==> config.mk <==
export PLATFORM = ihp-sg13g2
export DESIGN_NAME = fetch_unit_flat
export DESIGN_NICKNAME = d
export VERILOG_FILES = /design/src/rtl/fetch_unit_if.sv /design/src/rtl/fetch_unit.sv /design/src/flat_wrapper.sv
export SDC_FILE = /design/constraint.sdc
export NUM_CORES = 1
export LEC_CHECK = 0
export BUFFER_PORTS_ARGS = -buffer_cell sg13g2_buf_1
export CAP_MARGIN = 30
export CORE_ASPECT_RATIO = 0.7
export CORE_UTILIZATION = 46
export CTS_CLUSTER_DIAMETER = 80
export DETAILED_ROUTE_END_ITERATION = 10
export PLACE_DENSITY = 0.77
export SETUP_SLACK_MARGIN = 0.15
export SLEW_MARGIN = 40
export SYNTH_ARGS = -nofsm -noshare
export SYNTH_HDL_FRONTEND = slang
export SYNTH_SLANG_ARGS = --single-unit
==> constraint.sdc <==
create_clock -name clk -period 1.1 [get_ports clk]
set_clock_uncertainty 0.1 [all_clocks]
set_input_delay 0.11 -clock clk [delete_from_list [all_inputs] [get_ports clk]]
set_output_delay 0.11 -clock clk [all_outputs]
set_load 0.02 [all_outputs]
==> src/rtl/fetch_unit_if.sv <==
// fetch_unit_if: request/acknowledge read port between the fetch unit and instruction memory
interface fetch_unit_if #(
    parameter int ADDR_W = 16
);
    logic              req;
    logic [ADDR_W-1:0] addr;
    logic              ack;
    logic [31:0]       rdata;
    modport master(output req, addr, input ack, rdata);
    modport slave(input req, addr, output ack, rdata);
endinterface

==> src/rtl/fetch_unit.sv <==
// fetch_unit: holds the PC, fetches one instruction word per PC value into IR
// and applies control-unit PC updates; IR fields are sliced out combinationally.
module fetch_unit #(
    parameter int                ADDR_W   = 16,
    parameter logic [ADDR_W-1:0] RESET_PC = '0,
    parameter int                TIMEOUT  = 15
) (
    input  logic              clk,
    input  logic              rst_n,
    input  logic              w_im,
    input  logic              w_pc,
    input  logic              s_mxpc,
    input  logic [ADDR_W-1:0] target,
    fetch_unit_if.master      im,
    output logic [ADDR_W-1:0] pc,
    output logic              ir_valid,
    output logic              im_err,
    output logic [2:0]        itype,
    output logic [4:0]        op,
    output logic [3:0]        rd,
    output logic [3:0]        ra,
    output logic [3:0]        rb,
    output logic [15:0]       imm
);
    typedef enum logic {IDLE, REQ} state_t;
    state_t            state, state_n;
    logic [ADDR_W-1:0] pc_n, im_addr, im_addr_n;
    logic [31:0]       ir, ir_n;
    logic [7:0]        cnt, cnt_n;
    logic              ir_valid_n, fetched, fetched_n, err_n, stale, stale_n;
    logic              start, timeout, done;
    assign im.req  = state == REQ;
    assign im.addr = im_addr;
    assign itype   = ir[31:29];
    assign op      = ir[28:24];
    assign rd      = ir[23:20];
    assign ra      = ir[19:16];
    assign rb      = ir[15:12];
    assign imm     = ir[15:0];
    always_ff @(posedge clk or negedge rst_n) begin
        if (!rst_n) begin
            state    <= IDLE;
            pc       <= RESET_PC;
            ir       <= '0;
            ir_valid <= 1'b0;
            fetched  <= 1'b0;
            im_addr  <= '0;
            im_err   <= 1'b0;
            cnt      <= '0;
            stale    <= 1'b0;
        end else begin
            state    <= state_n;
            pc       <= pc_n;
            ir       <= ir_n;
            ir_valid <= ir_valid_n;
            fetched  <= fetched_n;
            im_addr  <= im_addr_n;
            im_err   <= err_n;
            cnt      <= cnt_n;
            stale    <= stale_n;
        end
    end
    // stale marks a fetch whose PC was rewritten while it was in flight
    always_comb begin
        start      = state == IDLE && w_im && !fetched;
        timeout    = state == REQ && !im.ack && cnt == 8'(TIMEOUT - 1);
        done       = state == REQ && (im.ack || timeout);
        state_n    = start ? REQ : done ? IDLE : state;
        im_addr_n  = start ? pc : im_addr;
        cnt_n      = start ? 8'd0 : state == REQ ? cnt + 8'd1 : cnt;
        stale_n    = start ? w_pc : stale | w_pc;
        ir_n       = !done ? ir : im.ack ? im.rdata : 32'd0;
        err_n      = im_err | timeout;
        ir_valid_n = w_pc ? 1'b0 : done ? !stale : ir_valid;
        fetched_n  = w_pc ? 1'b0 : done ? !stale : fetched;
        pc_n       = w_pc ? (s_mxpc ? target : pc + 1'b1) : pc;
    end
endmodule

==> src/flat_wrapper.sv <==
// flat-port wrapper written by rule: the top's interface ports become plain ports
module fetch_unit_flat 
#(
    parameter int                ADDR_W   = 16,
    parameter logic [ADDR_W-1:0] RESET_PC = '0,
    parameter int                TIMEOUT  = 15
)
  (clk, rst_n, w_im, w_pc, s_mxpc, target, pc, ir_valid, im_err, itype, op, rd, ra, rb, imm, im_req, im_addr, im_ack, im_rdata);
  fetch_unit_if #(.ADDR_W(ADDR_W)) im_i ();
  input  logic clk;
  input  logic rst_n;
  input  logic w_im;
  input  logic w_pc;
  input  logic s_mxpc;
  input  logic [ADDR_W-1:0] target;
  output logic [ADDR_W-1:0] pc;
  output logic ir_valid;
  output logic im_err;
  output logic [2:0] itype;
  output logic [4:0] op;
  output logic [3:0] rd;
  output logic [3:0] ra;
  output logic [3:0] rb;
  output logic [15:0] imm;
  output wire logic [$bits(im_i.req)-1:0] im_req;
  output wire logic [$bits(im_i.addr)-1:0] im_addr;
  input wire logic [$bits(im_i.ack)-1:0] im_ack;
  input wire logic [$bits(im_i.rdata)-1:0] im_rdata;
  assign im_req = im_i.req;
  assign im_addr = im_i.addr;
  assign im_i.ack = im_ack;
  assign im_i.rdata = im_rdata;
  fetch_unit #(.ADDR_W(ADDR_W), .RESET_PC(RESET_PC), .TIMEOUT(TIMEOUT)) u_core (.clk(clk), .rst_n(rst_n), .w_im(w_im), .w_pc(w_pc), .s_mxpc(s_mxpc), .target(target), .im(im_i), .pc(pc), .ir_valid(ir_valid), .im_err(im_err), .itype(itype), .op(op), .rd(rd), .ra(ra), .rb(rb), .imm(imm));
endmodule
* Word level (Yosys, flattened, before mapping) *
Cells that the tools add are included.

word-level totals
  logic and storage cells = 35
  bits of input ports = 54
  output and inout port bits = 71
  flip-flop bits (word level) = 76

cells by class
  equal/unequal tests = 1
  add/subtract/negate cells = 2
  reductions and logical operators = 12
  bitwise gates (word level) = 3
  multiplexer cells = 9

operators by type and width
  kind                   count
  $mux 32                1
  $add 16x1->16 const B  1
  $mux 16                1
  $mux 8                 2
  $add 8x1->8 const B    1
  $eq 8x4->1 const B     1
  $reduce_bool 2->1      3
  $logic_and 1x1->1      5
  $mux 1                 5
  $logic_not 1->1        3
  $or 1x1->1             2
  $logic_or 1x1->1       1
  $not 1->1              1

* Depth between registers and ports, before layout *
Gate-level depths: netlist (run 1).

  word-level depth = 7
  gate-level depth with buffers = 6
  mapped depth without buffers = 4

* Worst setup path after synthesis (run 1) *
No wires, ideal clock.

  path kind = register to register
  from = reg u_core.pc[5]
  to = reg u_core.pc[11]
  required time = 879 ps
  library setup time = 121 ps
  path slack = -82 ps
  arrival = 961 ps
  stages on the path, launching flop included = 6
  period minus slack after synthesis = 1182 ps
  cells stage by stage = dfrbpq_1 > nand3_1 > or2_1 > buf_4 > or4_1 > nand3_1

between the ends
  longest elaborated chain between the ends = 2

ends and longest elaborated chain
  what                    line              text
  from (decl)             fetch_unit.sv:15  output logic [ADDR_W-1:0] pc,
  from (signal assigned)  fetch_unit.sv:53  pc <= pc_n;
  $add 16x1->16           fetch_unit.sv:76  pc_n = w_pc ? (s_mxpc ? target : pc + 1'b1) : pc;
  $mux 16                 fetch_unit.sv:76

No other way between the ends.
A chain may end at the register's enable or synchronous reset.

* Worst setup path in the final report (run 1) *
  from = reg u_core.pc[0]
  to = reg u_core.pc[10]

The elaborated chain is that of the path after synthesis.

==> flow_summary.json, run 1 <==
{
  "die_h_um": 133,
  "final-instance-count-excl-fill": 641,
  "ios": 125,
  "area_growth_pct": 63.3,
  "hold_violations": 0,
  "dieArea_um2": 23100,
  "period_needed_ps": 1260,
  "r2r_slack_ps": -160,
  "fp.dieW_um": 174,
  "pre_cts_ws_ps": -31.2,
  "coreArea_um2": 13100,
  "total_power_mw": 10.5,
  "seq_area_frac_synth_pct": 59.6,
  "clkLatencyLatePin_ps": 300,
  "max_clock_freq_mhz": 791,
  "h-tree-depth": 4,
  "outcome": "finished with violations",
  "avgViaCountPerCell": 6.02,
  "critPathRequiredTime_ps": 1170,
  "ys_ff_latch": 76,
  "yosysWarnings": 1,
  "hold_slack_ps": 36.4,
  "worstMarginPinSlew_ps": 292,
  "floorplan.initialDensity_pct": 47.7,
  "clockBufferDepth": 2,
  "fillCellCount": 456,
  "dp.cells": 526,
  "synth-compound-area-share_pct": 12.0,
  "vdd_drop_max_mv": 22.9,
  "clk_pin_slew_ps": 30,
  "cts_tree": "built",
  "avgSynthCellArea_um2": 17.5,
  "slew-limit-headroom_pct": 88.4,
  "critPathCaptureType": "register",
  "worstPathMaxFanout": 8,
  "cts-root-buf": "buf_8",
  "cp.arrival_ps": 1330,
  "final_cell_mix": "buf_1, dfrbpq_1, o21ai_1",
  "io_buffers": 124,
  "cp-start-kind": "register",
  "dp_hpwl_mm": 11.2,
  "synth_comb_area_leader": "simple AND/OR/NAND/NOR gates",
  "netlist_area_um2": 6250,
  "synth_nets": 412,
  "ant_nets": 0,
  "leakage_nw": 299,
  "synth_mux_area_share_pct": 3.80,
  "hp-class": "in -> async",
  "rsz0062_at_grt": "yes",
  "violations": "fanout limit, setup timing",
  "placementRows": 25,
  "crit_type": "reg -> reg",
  "cap_violations": 0,
  "finalWorstSetupSlack_ps": -165,
  "utilization_pct": 77.8,
  "yosys.area_share.simple_pct": 17.3,
  "reg2reg_from": "u_core.pc[0]",
  "vias": 3857,
  "nWellTaps": 0,
  "synth_xor_area_share_pct": 0.464,
  "grt_max_degree": 17,
  "reg2reg_depth": 5,
  "cts_buffers": 17,
  "first_global_vias": 3686,
  "r2r_end": "u_core.pc[10]",
  "antennaDiodeCount": 0,
  "setup-violations-final": 9,
  "cellPowerDensity_nw_per_um2": 1030,
  "gr-usage-all-layers_pct": 9.86,
  "final_common_cell": "buf_1",
  "syn_inst": 358,
  "ys_types": 30,
  "drv_fanout": 1,
  "period_share_pct": 115,
  "fin_nets": 682,
  "maxSlewViolCount": 0,
  "grt-ovfl-total": 0,
  "first_iter_violations": 287,
  "antenna_found_initial": 0,
  "gp_congestion": 0.540,
  "grt_pass1_wl_mm": 25.8,
  "wl_per_cell_um": 29.3,
  "clock-sinks": 76,
  "drc": 0,
  "first_pass_iters": 5,
  "drive_above_1_share_pct": 17.9,
  "wl_mm": 18.8
}
==> registers in the layout, indices dropped and copies added, names as in the netlist <==
signal / count
u_core.stale: 1
u_core.cnt: 8
u_core.ir_valid: 1
u_core.im.req: 1
u_core.ir: 32
u_core.im.addr: 16
u_core.pc: 16
u_core.im_err: 1
==> synthesized netlist by cell type <==
| library cell | n | share of area [%] |
|---|---|---|
| a21o_1 | 1 | 0.20 |
| a21oi_1 | 7 | 1.0 |
| a221oi_1 | 3 | 0.70 |
| a22oi_1 | 8 | 1.4 |
| and2_1 | 6 | 0.87 |
| and3_1 | 1 | 0.20 |
| and4_1 | 2 | 0.46 |
| buf_1 | 16 | 1.9 |
| buf_2 | 6 | 0.87 |
| buf_4 | 1 | 0.23 |
| dfrbpq_1 | 76 | 60 |
| inv_1 | 45 | 3.9 |
| mux2_1 | 12 | 3.5 |
| mux2_2 | 1 | 0.32 |
| nand2_1 | 46 | 5.3 |
| nand2_2 | 1 | 0.17 |
| nand2b_1 | 7 | 1.0 |
| nand3_1 | 13 | 1.9 |
| nand3b_1 | 4 | 0.81 |
| nand4_1 | 5 | 0.87 |
| nor2_1 | 10 | 1.2 |
| nor2b_1 | 5 | 0.73 |
| nor3_1 | 7 | 1.0 |
| nor4_1 | 7 | 1.2 |
| nor4_2 | 2 | 0.70 |
| o21ai_1 | 60 | 8.7 |
| or2_1 | 1 | 0.15 |
| or3_1 | 1 | 0.20 |
| or4_1 | 2 | 0.46 |
| xor2_1 | 2 | 0.46 |
==> critical path, stage by stage (launching register included) <==
cell,delay [ps]
dfrbpq_2,200
nand4_1,130
buf_4,140
or2_2,190
nor4_1,280
nor4_2,90
==> metrics by stage <==
stage / TNS (ps) / instance area (µm²)
after floorplan: 0 / 6360
after global placement: -75.5 / 7620
after detailed placement: -193 / 7620
after CTS: 0 / 9770
after global routing: -1820 / 10200
final: -520 / 10200
==> per-layer routing <==
layer	track usage, %	routed length, µm
Metal5	0	0
Metal4	0.321	1330
Metal3	13.6	7220
Metal2	27.3	10200
==> cells by family (layout without fill, tap and decap cells) <==
family                    Yosys count  after routing
AOI/OAI and AO/OA                  79             79
buffers and inverters              68            351
DFF                                76             76
xor gates and xnor gates            2              2
and+or+nand+nor                   120            120
muxes                              13             13
==> final cells by class <==
class | count | area, µm² | share of cell area, %
Sequential cell | 76 | 3750 | 36.7
Timing Repair Buffer | 274 | 3170 | 31.1
Multi-Input combinational cell | 214 | 2190 | 21.4
Clock buffer | 28 | 829 | 8.13
Inverter | 45 | 245 | 2.40
Clock inverter | 4 | 21.8 | 0.213
==> power by group <==
group / total [mW] / switching, mW / internal, mW
combinational: 2.37 / 1.26 / 1.11
clock: 3.28 / 0.980 / 2.30
sequential: 4.90 / 0.268 / 4.63
==> how the worst max path moves through the flow <==
stage             startpoint            endpoint  depth (start not counted)
5_1_grt         u_core.pc[3]       u_core.pc[10]                          5
4_1_cts         u_core.pc[4]       u_core.pc[13]                          6
2_1_floorplan   u_core.pc[5]       u_core.pc[11]                          5
3_5_place_dp   u_core.im.req  u_core.im.addr[14]                          4
6_report        u_core.pc[0]       u_core.pc[10]                          5
3_3_place_gp   u_core.im.req  u_core.im.addr[15]                          4
==> what timing repair did <==
item	in CTS	in global routing
pin swaps	19	24
hold buffers	49	0
setup endpoints to repair	78	84
setup buffers	21	13
endpoints found under the hold margin	48	0
resized for setup	52	39
Note: power is estimated with default switching activity, not from simulation.
==> run 2: changes to the inputs <==
CELL_PAD_IN_SITES_DETAIL_PLACEMENT = 1   (was not set)
CELL_PAD_IN_SITES_GLOBAL_PLACEMENT = 1   (was not set)
CORE_UTILIZATION = 43   (was 46)
PLACE_DENSITY = not set   (was 0.77)
PLACE_DENSITY_LB_ADDON = 0.1   (was not set)
REMOVE_ABC_BUFFERS = 1   (was not set)
clock period = 1.6 ns   (was 1.1 ns; I/O delays follow)
==> run 2 against run 1 <==
The flow finishes with violations (fanout limit). Worst setup slack better by 470 ps. Sequential share of layout area increased by 5.7 points. Die area is 5.3% higher. Cell area fell by 14%. First-iteration DRC count fell by 45%. Global-route usage fell by 0.75 points. Combinational power decreased by 51%. Worst hold slack worse by 31 ps. Wire length decreased by 14%. Highest routed layer unchanged.
==> flow_summary.json, run 2 (synthesis gave the netlist of run 1 again) <==
{
  "cp_num_cells": 4,
  "hp-class": "in -> reg",
  "setup-violations-final": 0,
  "crit_chain": "nand3_1 -> or2_1 -> or4_1 -> nand3_1",
  "antenna_found_initial": 0,
  "hold_violations": 0,
  "drc": 0,
  "hold_slack_ps": 5.78,
  "area_growth_pct": 40.2,
  "vias": 3202,
  "crit_path_end": "u_core.pc[9]",
  "finalWorstSetupSlack_ps": 301,
  "reg2reg_depth": 4,
  "wl_per_cell_um": 28.6,
  "coreArea_um2": 14100,
  "first_global_vias": 3595,
  "slew-limit-headroom_pct": 85.9,
  "cts-root-buf": "buf_8",
  "period_needed_ps": 1300,
  "worst-path-buf-inv": 0,
  "slowest_stage": "nand3_1",
  "vdd_drop_max_mv": 9.49,
  "drive_above_1_share_pct": 4.60,
  "floorplan.initialDensity_pct": 44.3,
  "pre_cts_ws_ps": 215,
  "worstPathMaxFanout": 8,
  "critical-path-top-delay-family": "simple AND/OR/NAND/NOR gates",
  "grt-ovfl-total": 0,
  "antennaDiodeCount": 0,
  "nWellTaps": 0,
  "cp-start-kind": "register",
  "cap_violations": 0,
  "cp.arrival_ps": 1370,
  "clock-sinks": 76,
  "drv_fanout": 1,
  "dieArea_um2": 24300,
  "fillCellCount": 914,
  "first_iter_violations": 159,
  "max_clock_freq_mhz": 770,
  "worstMarginPinSlew_ps": 354,
  "final_common_cell": "buf_1",
  "largest_reg_flops": 32,
  "wl_mm": 16.2,
  "grt_max_degree": 17,
  "h-tree-depth": 4,
  "period_share_pct": 81.2,
  "clockBufferDepth": 2,
  "avgViaCountPerCell": 5.67,
  "clk_pin_slew_ps": 30,
  "maxSlewViolCount": 0,
  "rsz0062_at_grt": "no",
  "total_power_mw": 6.70,
  "cts_tree": "built",
  "r2r_end": "u_core.pc[9]",
  "largest_register": "u_core.ir",
  "placementRows": 26,
  "ant_nets": 0,
  "crit_type": "reg -> reg",
  "final_cell_mix": "buf_1, dfrbpq_1, o21ai_1",
  "leakage_nw": 342,
  "io_buffers": 124,
  "cp_common_cell": "nand3_1",
  "critPathRequiredTime_ps": 1670,
  "cellPowerDensity_nw_per_um2": 765,
  "gp_congestion": 0.533,
  "reg2reg_from": "u_core.pc[4]",
  "ios": 125,
  "cts_resized": 0,
  "die_h_um": 136,
  "violations": "fanout limit",
  "critPathCaptureType": "register",
  "fp.dieW_um": 179,
  "outcome": "finished with violations",
  "finalSetupTns_ps": 0,
  "cpPeakStageDelay_ps": 290,
  "gr-usage-all-layers_pct": 9.11,
  "crit_path_start": "u_core.pc[4]",
  "clkLatencyLatePin_ps": 300,
  "first_pass_iters": 4,
  "dp_hpwl_mm": 12.0,
  "r2r_slack_ps": 300,
  "grt_pass1_wl_mm": 24.7,
  "fin_nets": 617,
  "cts_buffers": 17
}
## run 2: changes by cell type in the layout (fill, tap and decap cells not counted), moves of 6 or more
cell	delta
dfrbpq_1	+14
dlygate4sd3_1	-7
dfrbpq_2	-14
buf_8	-25
buf_1	-9
buf_2	-25
buf_16	-6
## run 2: tightest hold or removal path: stages
cell,delay [ps]
buf_1,60
a21oi_1,90
o21ai_1,60
## run 2: worst min-delay path by stage
stage,start,endpoint,slack [ps],cells past startpoint
2_1_floorplan,w_pc,u_core.pc[2],130,1
3_3_place_gp,u_core.im.addr[7],u_core.im.addr[7],170,2
5_1_grt,target[3],u_core.pc[3],20,3
4_1_cts,target[3],u_core.pc[3],3,3
6_report,target[3],u_core.pc[3],6,3
3_5_place_dp,u_core.im_err,u_core.im_err,180,2
## run 2: layout make-up
class	count	area, µm²	area share [%]
clock buffer	17	749	8.55
multi-input combinational	214	2100	23.9
clock inverter	4	21.8	0.248
inverter	45	245	2.80
timing repair buffer	209	1930	22.0
sequential	76	3720	42.5
## run 2: timing repair
action | CTS | global route
hold endpoints to repair | 42 | 0
setup buffers | 0 | 2
hold buffers | 42 | 0
endpoints found under the setup margin | 0 | 6
## run 2: power breakdown
group | internal, mW | switching, mW
Sequential | 3.17 | 0.217
Combinational | 0.458 | 0.708
Clock | 1.50 | 0.647
## run 2: stage by stage
step	instance area, µm²	utilization (%)	cells
2_1_floorplan	6070	-	335
3_3_place_gp	7280	51.6	500
3_5_place_dp	7280	51.6	500
4_1_cts	8740	62.0	563
5_1_grt	8760	62.1	565
6_report	8760	62.1	565
## run 2: routing by layer
metal / track usage, % / up-vias / routed length, µm
Metal1: - / 1668 / -
Metal2: 23.1 / 1487 / 9030
Metal3: 14.4 / 47 / 7000
Metal4: 0 / 0 / 156
Metal5: 0 / - / 0
==> run 3: changes to the inputs <==
CORE_UTILIZATION = 36   (was 43)
clock period = 1.15 ns   (was 1.6 ns; I/O delays follow)
==> run 3 against run 2 <==
Critical path type unchanged. First-iteration DRC count shrank 11%. Largest cell class unchanged. Worst setup slack lost 270 ps. Via count grew 6.4%. Highest routed layer unchanged. Non-clock buffer count grew 66. Die area grew 15%. Register-to-register slack lost 270 ps. Flip-flop and latch count is the same. The flow still finishes with violations (fanout limit). Combinational power grew 76%. Clock power grew 38%. Sequential power grew 37%.
==> flow_summary.json, run 3 (synthesis gave the netlist of run 1 again) <==
{
  "gp_congestion": 0.517,
  "critPathCaptureType": "register",
  "dp_hpwl_mm": 12.3,
  "pwr-share-clk_pct": 30.6,
  "wl_metal4_um": 189,
  "hold_slack_ps": 58.0,
  "finalSetupTns_ps": 0,
  "final_cell_area_um2": 9860,
  "vdd_drop_max_mv": 23.2,
  "utilization_pct": 59.3,
  "ios": 125,
  "placementRows": 28,
  "clk_pin_slew_ps": 30,
  "nWellTaps": 0,
  "fp.dieW_um": 192,
  "io_buffers": 124,
  "critPathRequiredTime_ps": 1210,
  "final_cell_mix": "buf_1, dfrbpq_1, o21ai_1",
  "setup-violations-final": 0,
  "power.internal_mw": 7.44,
  "grt_max_degree": 17,
  "worstPathMaxFanout": 7,
  "switching_share_pct": 23.1,
  "wl_per_cell_um": 27.4,
  "cp.arrival_ps": 1180,
  "die_h_um": 145,
  "pre_cts_ws_ps": -8.34,
  "area_growth_pct": 57.7,
  "first_pass_iters": 4,
  "fin_nets": 683,
  "largest_reg_flops": 32,
  "hp-class": "in -> reg",
  "drive_above_1_share_pct": 15.2,
  "floorplan.initialDensity_pct": 37.6,
  "clock-sinks": 76,
  "drv_fanout": 1,
  "metal3_length_mm": 7.05,
  "fillCellCount": 1098,
  "rsz0062_at_grt": "yes",
  "period_share_pct": 97.0,
  "worstMarginPinSlew_ps": 224,
  "metal2Wirelength_mm": 10.0,
  "p_switching_mw": 2.24,
  "drc": 0,
  "period_needed_ps": 1120,
  "comb_power_share_pct": 21.3,
  "h-tree-depth": 4,
  "wl_mm": 17.3,
  "avgViaCountPerCell": 5.40,
  "outcome": "finished with violations",
  "cap_violations": 0,
  "ant_nets": 0,
  "power_frac_seq_pct": 48.0,
  "leakage_nw": 441,
  "vias": 3406,
  "maxSlewViolCount": 0,
  "final_common_cell": "buf_1",
  "coreArea_um2": 16600,
  "first_iter_violations": 141,
  "cp-start-kind": "register",
  "cts-root-buf": "buf_8",
  "first_global_vias": 3760,
  "cts_tree": "built",
  "final-instance-count-excl-fill": 631,
  "gr-usage-all-layers_pct": 8.40,
  "largest_register": "u_core.ir",
  "antennaDiodeCount": 0,
  "cellPowerDensity_nw_per_um2": 981,
  "violations": "fanout limit",
  "slew-limit-headroom_pct": 91.1,
  "grt-ovfl-total": 0,
  "dieArea_um2": 28000,
  "total_power_mw": 9.67,
  "dp.cells": 531,
  "place_area_um2": 7600,
  "max_clock_freq_mhz": 896,
  "finalWorstSetupSlack_ps": 34.4,
  "grt_pass1_wl_mm": 26.7,
  "cts_buffers": 17,
  "antenna_found_initial": 0,
  "clockBufferDepth": 2,
  "hold_violations": 0,
  "crit_type": "reg -> reg",
  "clkLatencyLatePin_ps": 300
}
==> run 3: cell types whose count changed in the layout (fill, tap and decap cells not counted), moves of 6 or more <==
cell	change
buf_2	+32
buf_8	+8
buf_16	+6
buf_1	+10
dlygate4sd3_1	+7
==> run 3: worst max-delay path, cell delays in order (launching register included) <==
cell and delay, ps:
dfrbpq_1 200, and4_1 200, nand3b_1 140, nand2_2 80, buf_8 120, buf_16 80
o21ai_1 60
==> run 3: area by class of cell <==
class / count / area, µm² / area share (%)
Multi-Input combinational cell: 214 / 2200 / 22.3
Clock buffer: 17 / 749 / 7.60
Clock inverter: 4 / 21.8 / 0.221
Timing Repair Buffer: 275 / 2910 / 29.5
Sequential cell: 76 / 3730 / 37.9
Inverter: 45 / 245 / 2.48
==> run 3: worst paths after layout <==
check | slack [ps] | depth (start not counted) | startpoint | end
min | 60 | 4 | w_im | u_core.im.req
max | 30 | 6 | u_core.cnt[3] | u_core.ir[28]
max reg2reg | 30 | 6 | u_core.cnt[3] | u_core.ir[28]
max in group asynchronous | 680 | 3 | rst_n | u_core.cnt[3]
min reg2reg | 180 | 2 | u_core.im.addr[9] | u_core.im.addr[9]
min in group asynchronous | 90 | 3 | rst_n | u_core.ir[0]
==> run 3: power groups by stage <==
stage               sequential [mW]  clock, mW  combinational [mW]
floorplan                      5.03          0               0.513
detailed placement             4.66          0                1.72
finish                         4.65       2.96                2.06
CTS                            4.65       3.00                1.97
global placement               4.65          0                1.68
global route                   4.72       3.12                2.27
==> run 3: per-layer routing <==
metal / global-route usage, % / vias to the layer above / part of all wire (%)
Metal1: - / 1812 / -
Metal2: 21.3 / 1562 / 58
Metal3: 13.1 / 32 / 41
Metal4: 0 / 0 / 1.1
Metal5: 0 / - / 0
==> run 3: repair_timing <==
item | 4_1_cts | 5_1_grt
endpoints found under the setup margin | 63 | 74
setup buffers | 18 | 12
pin swaps | 19 | 13
gates resized for setup | 39 | 35
hold buffers | 49 | 0
hold endpoints to repair | 49 | 0
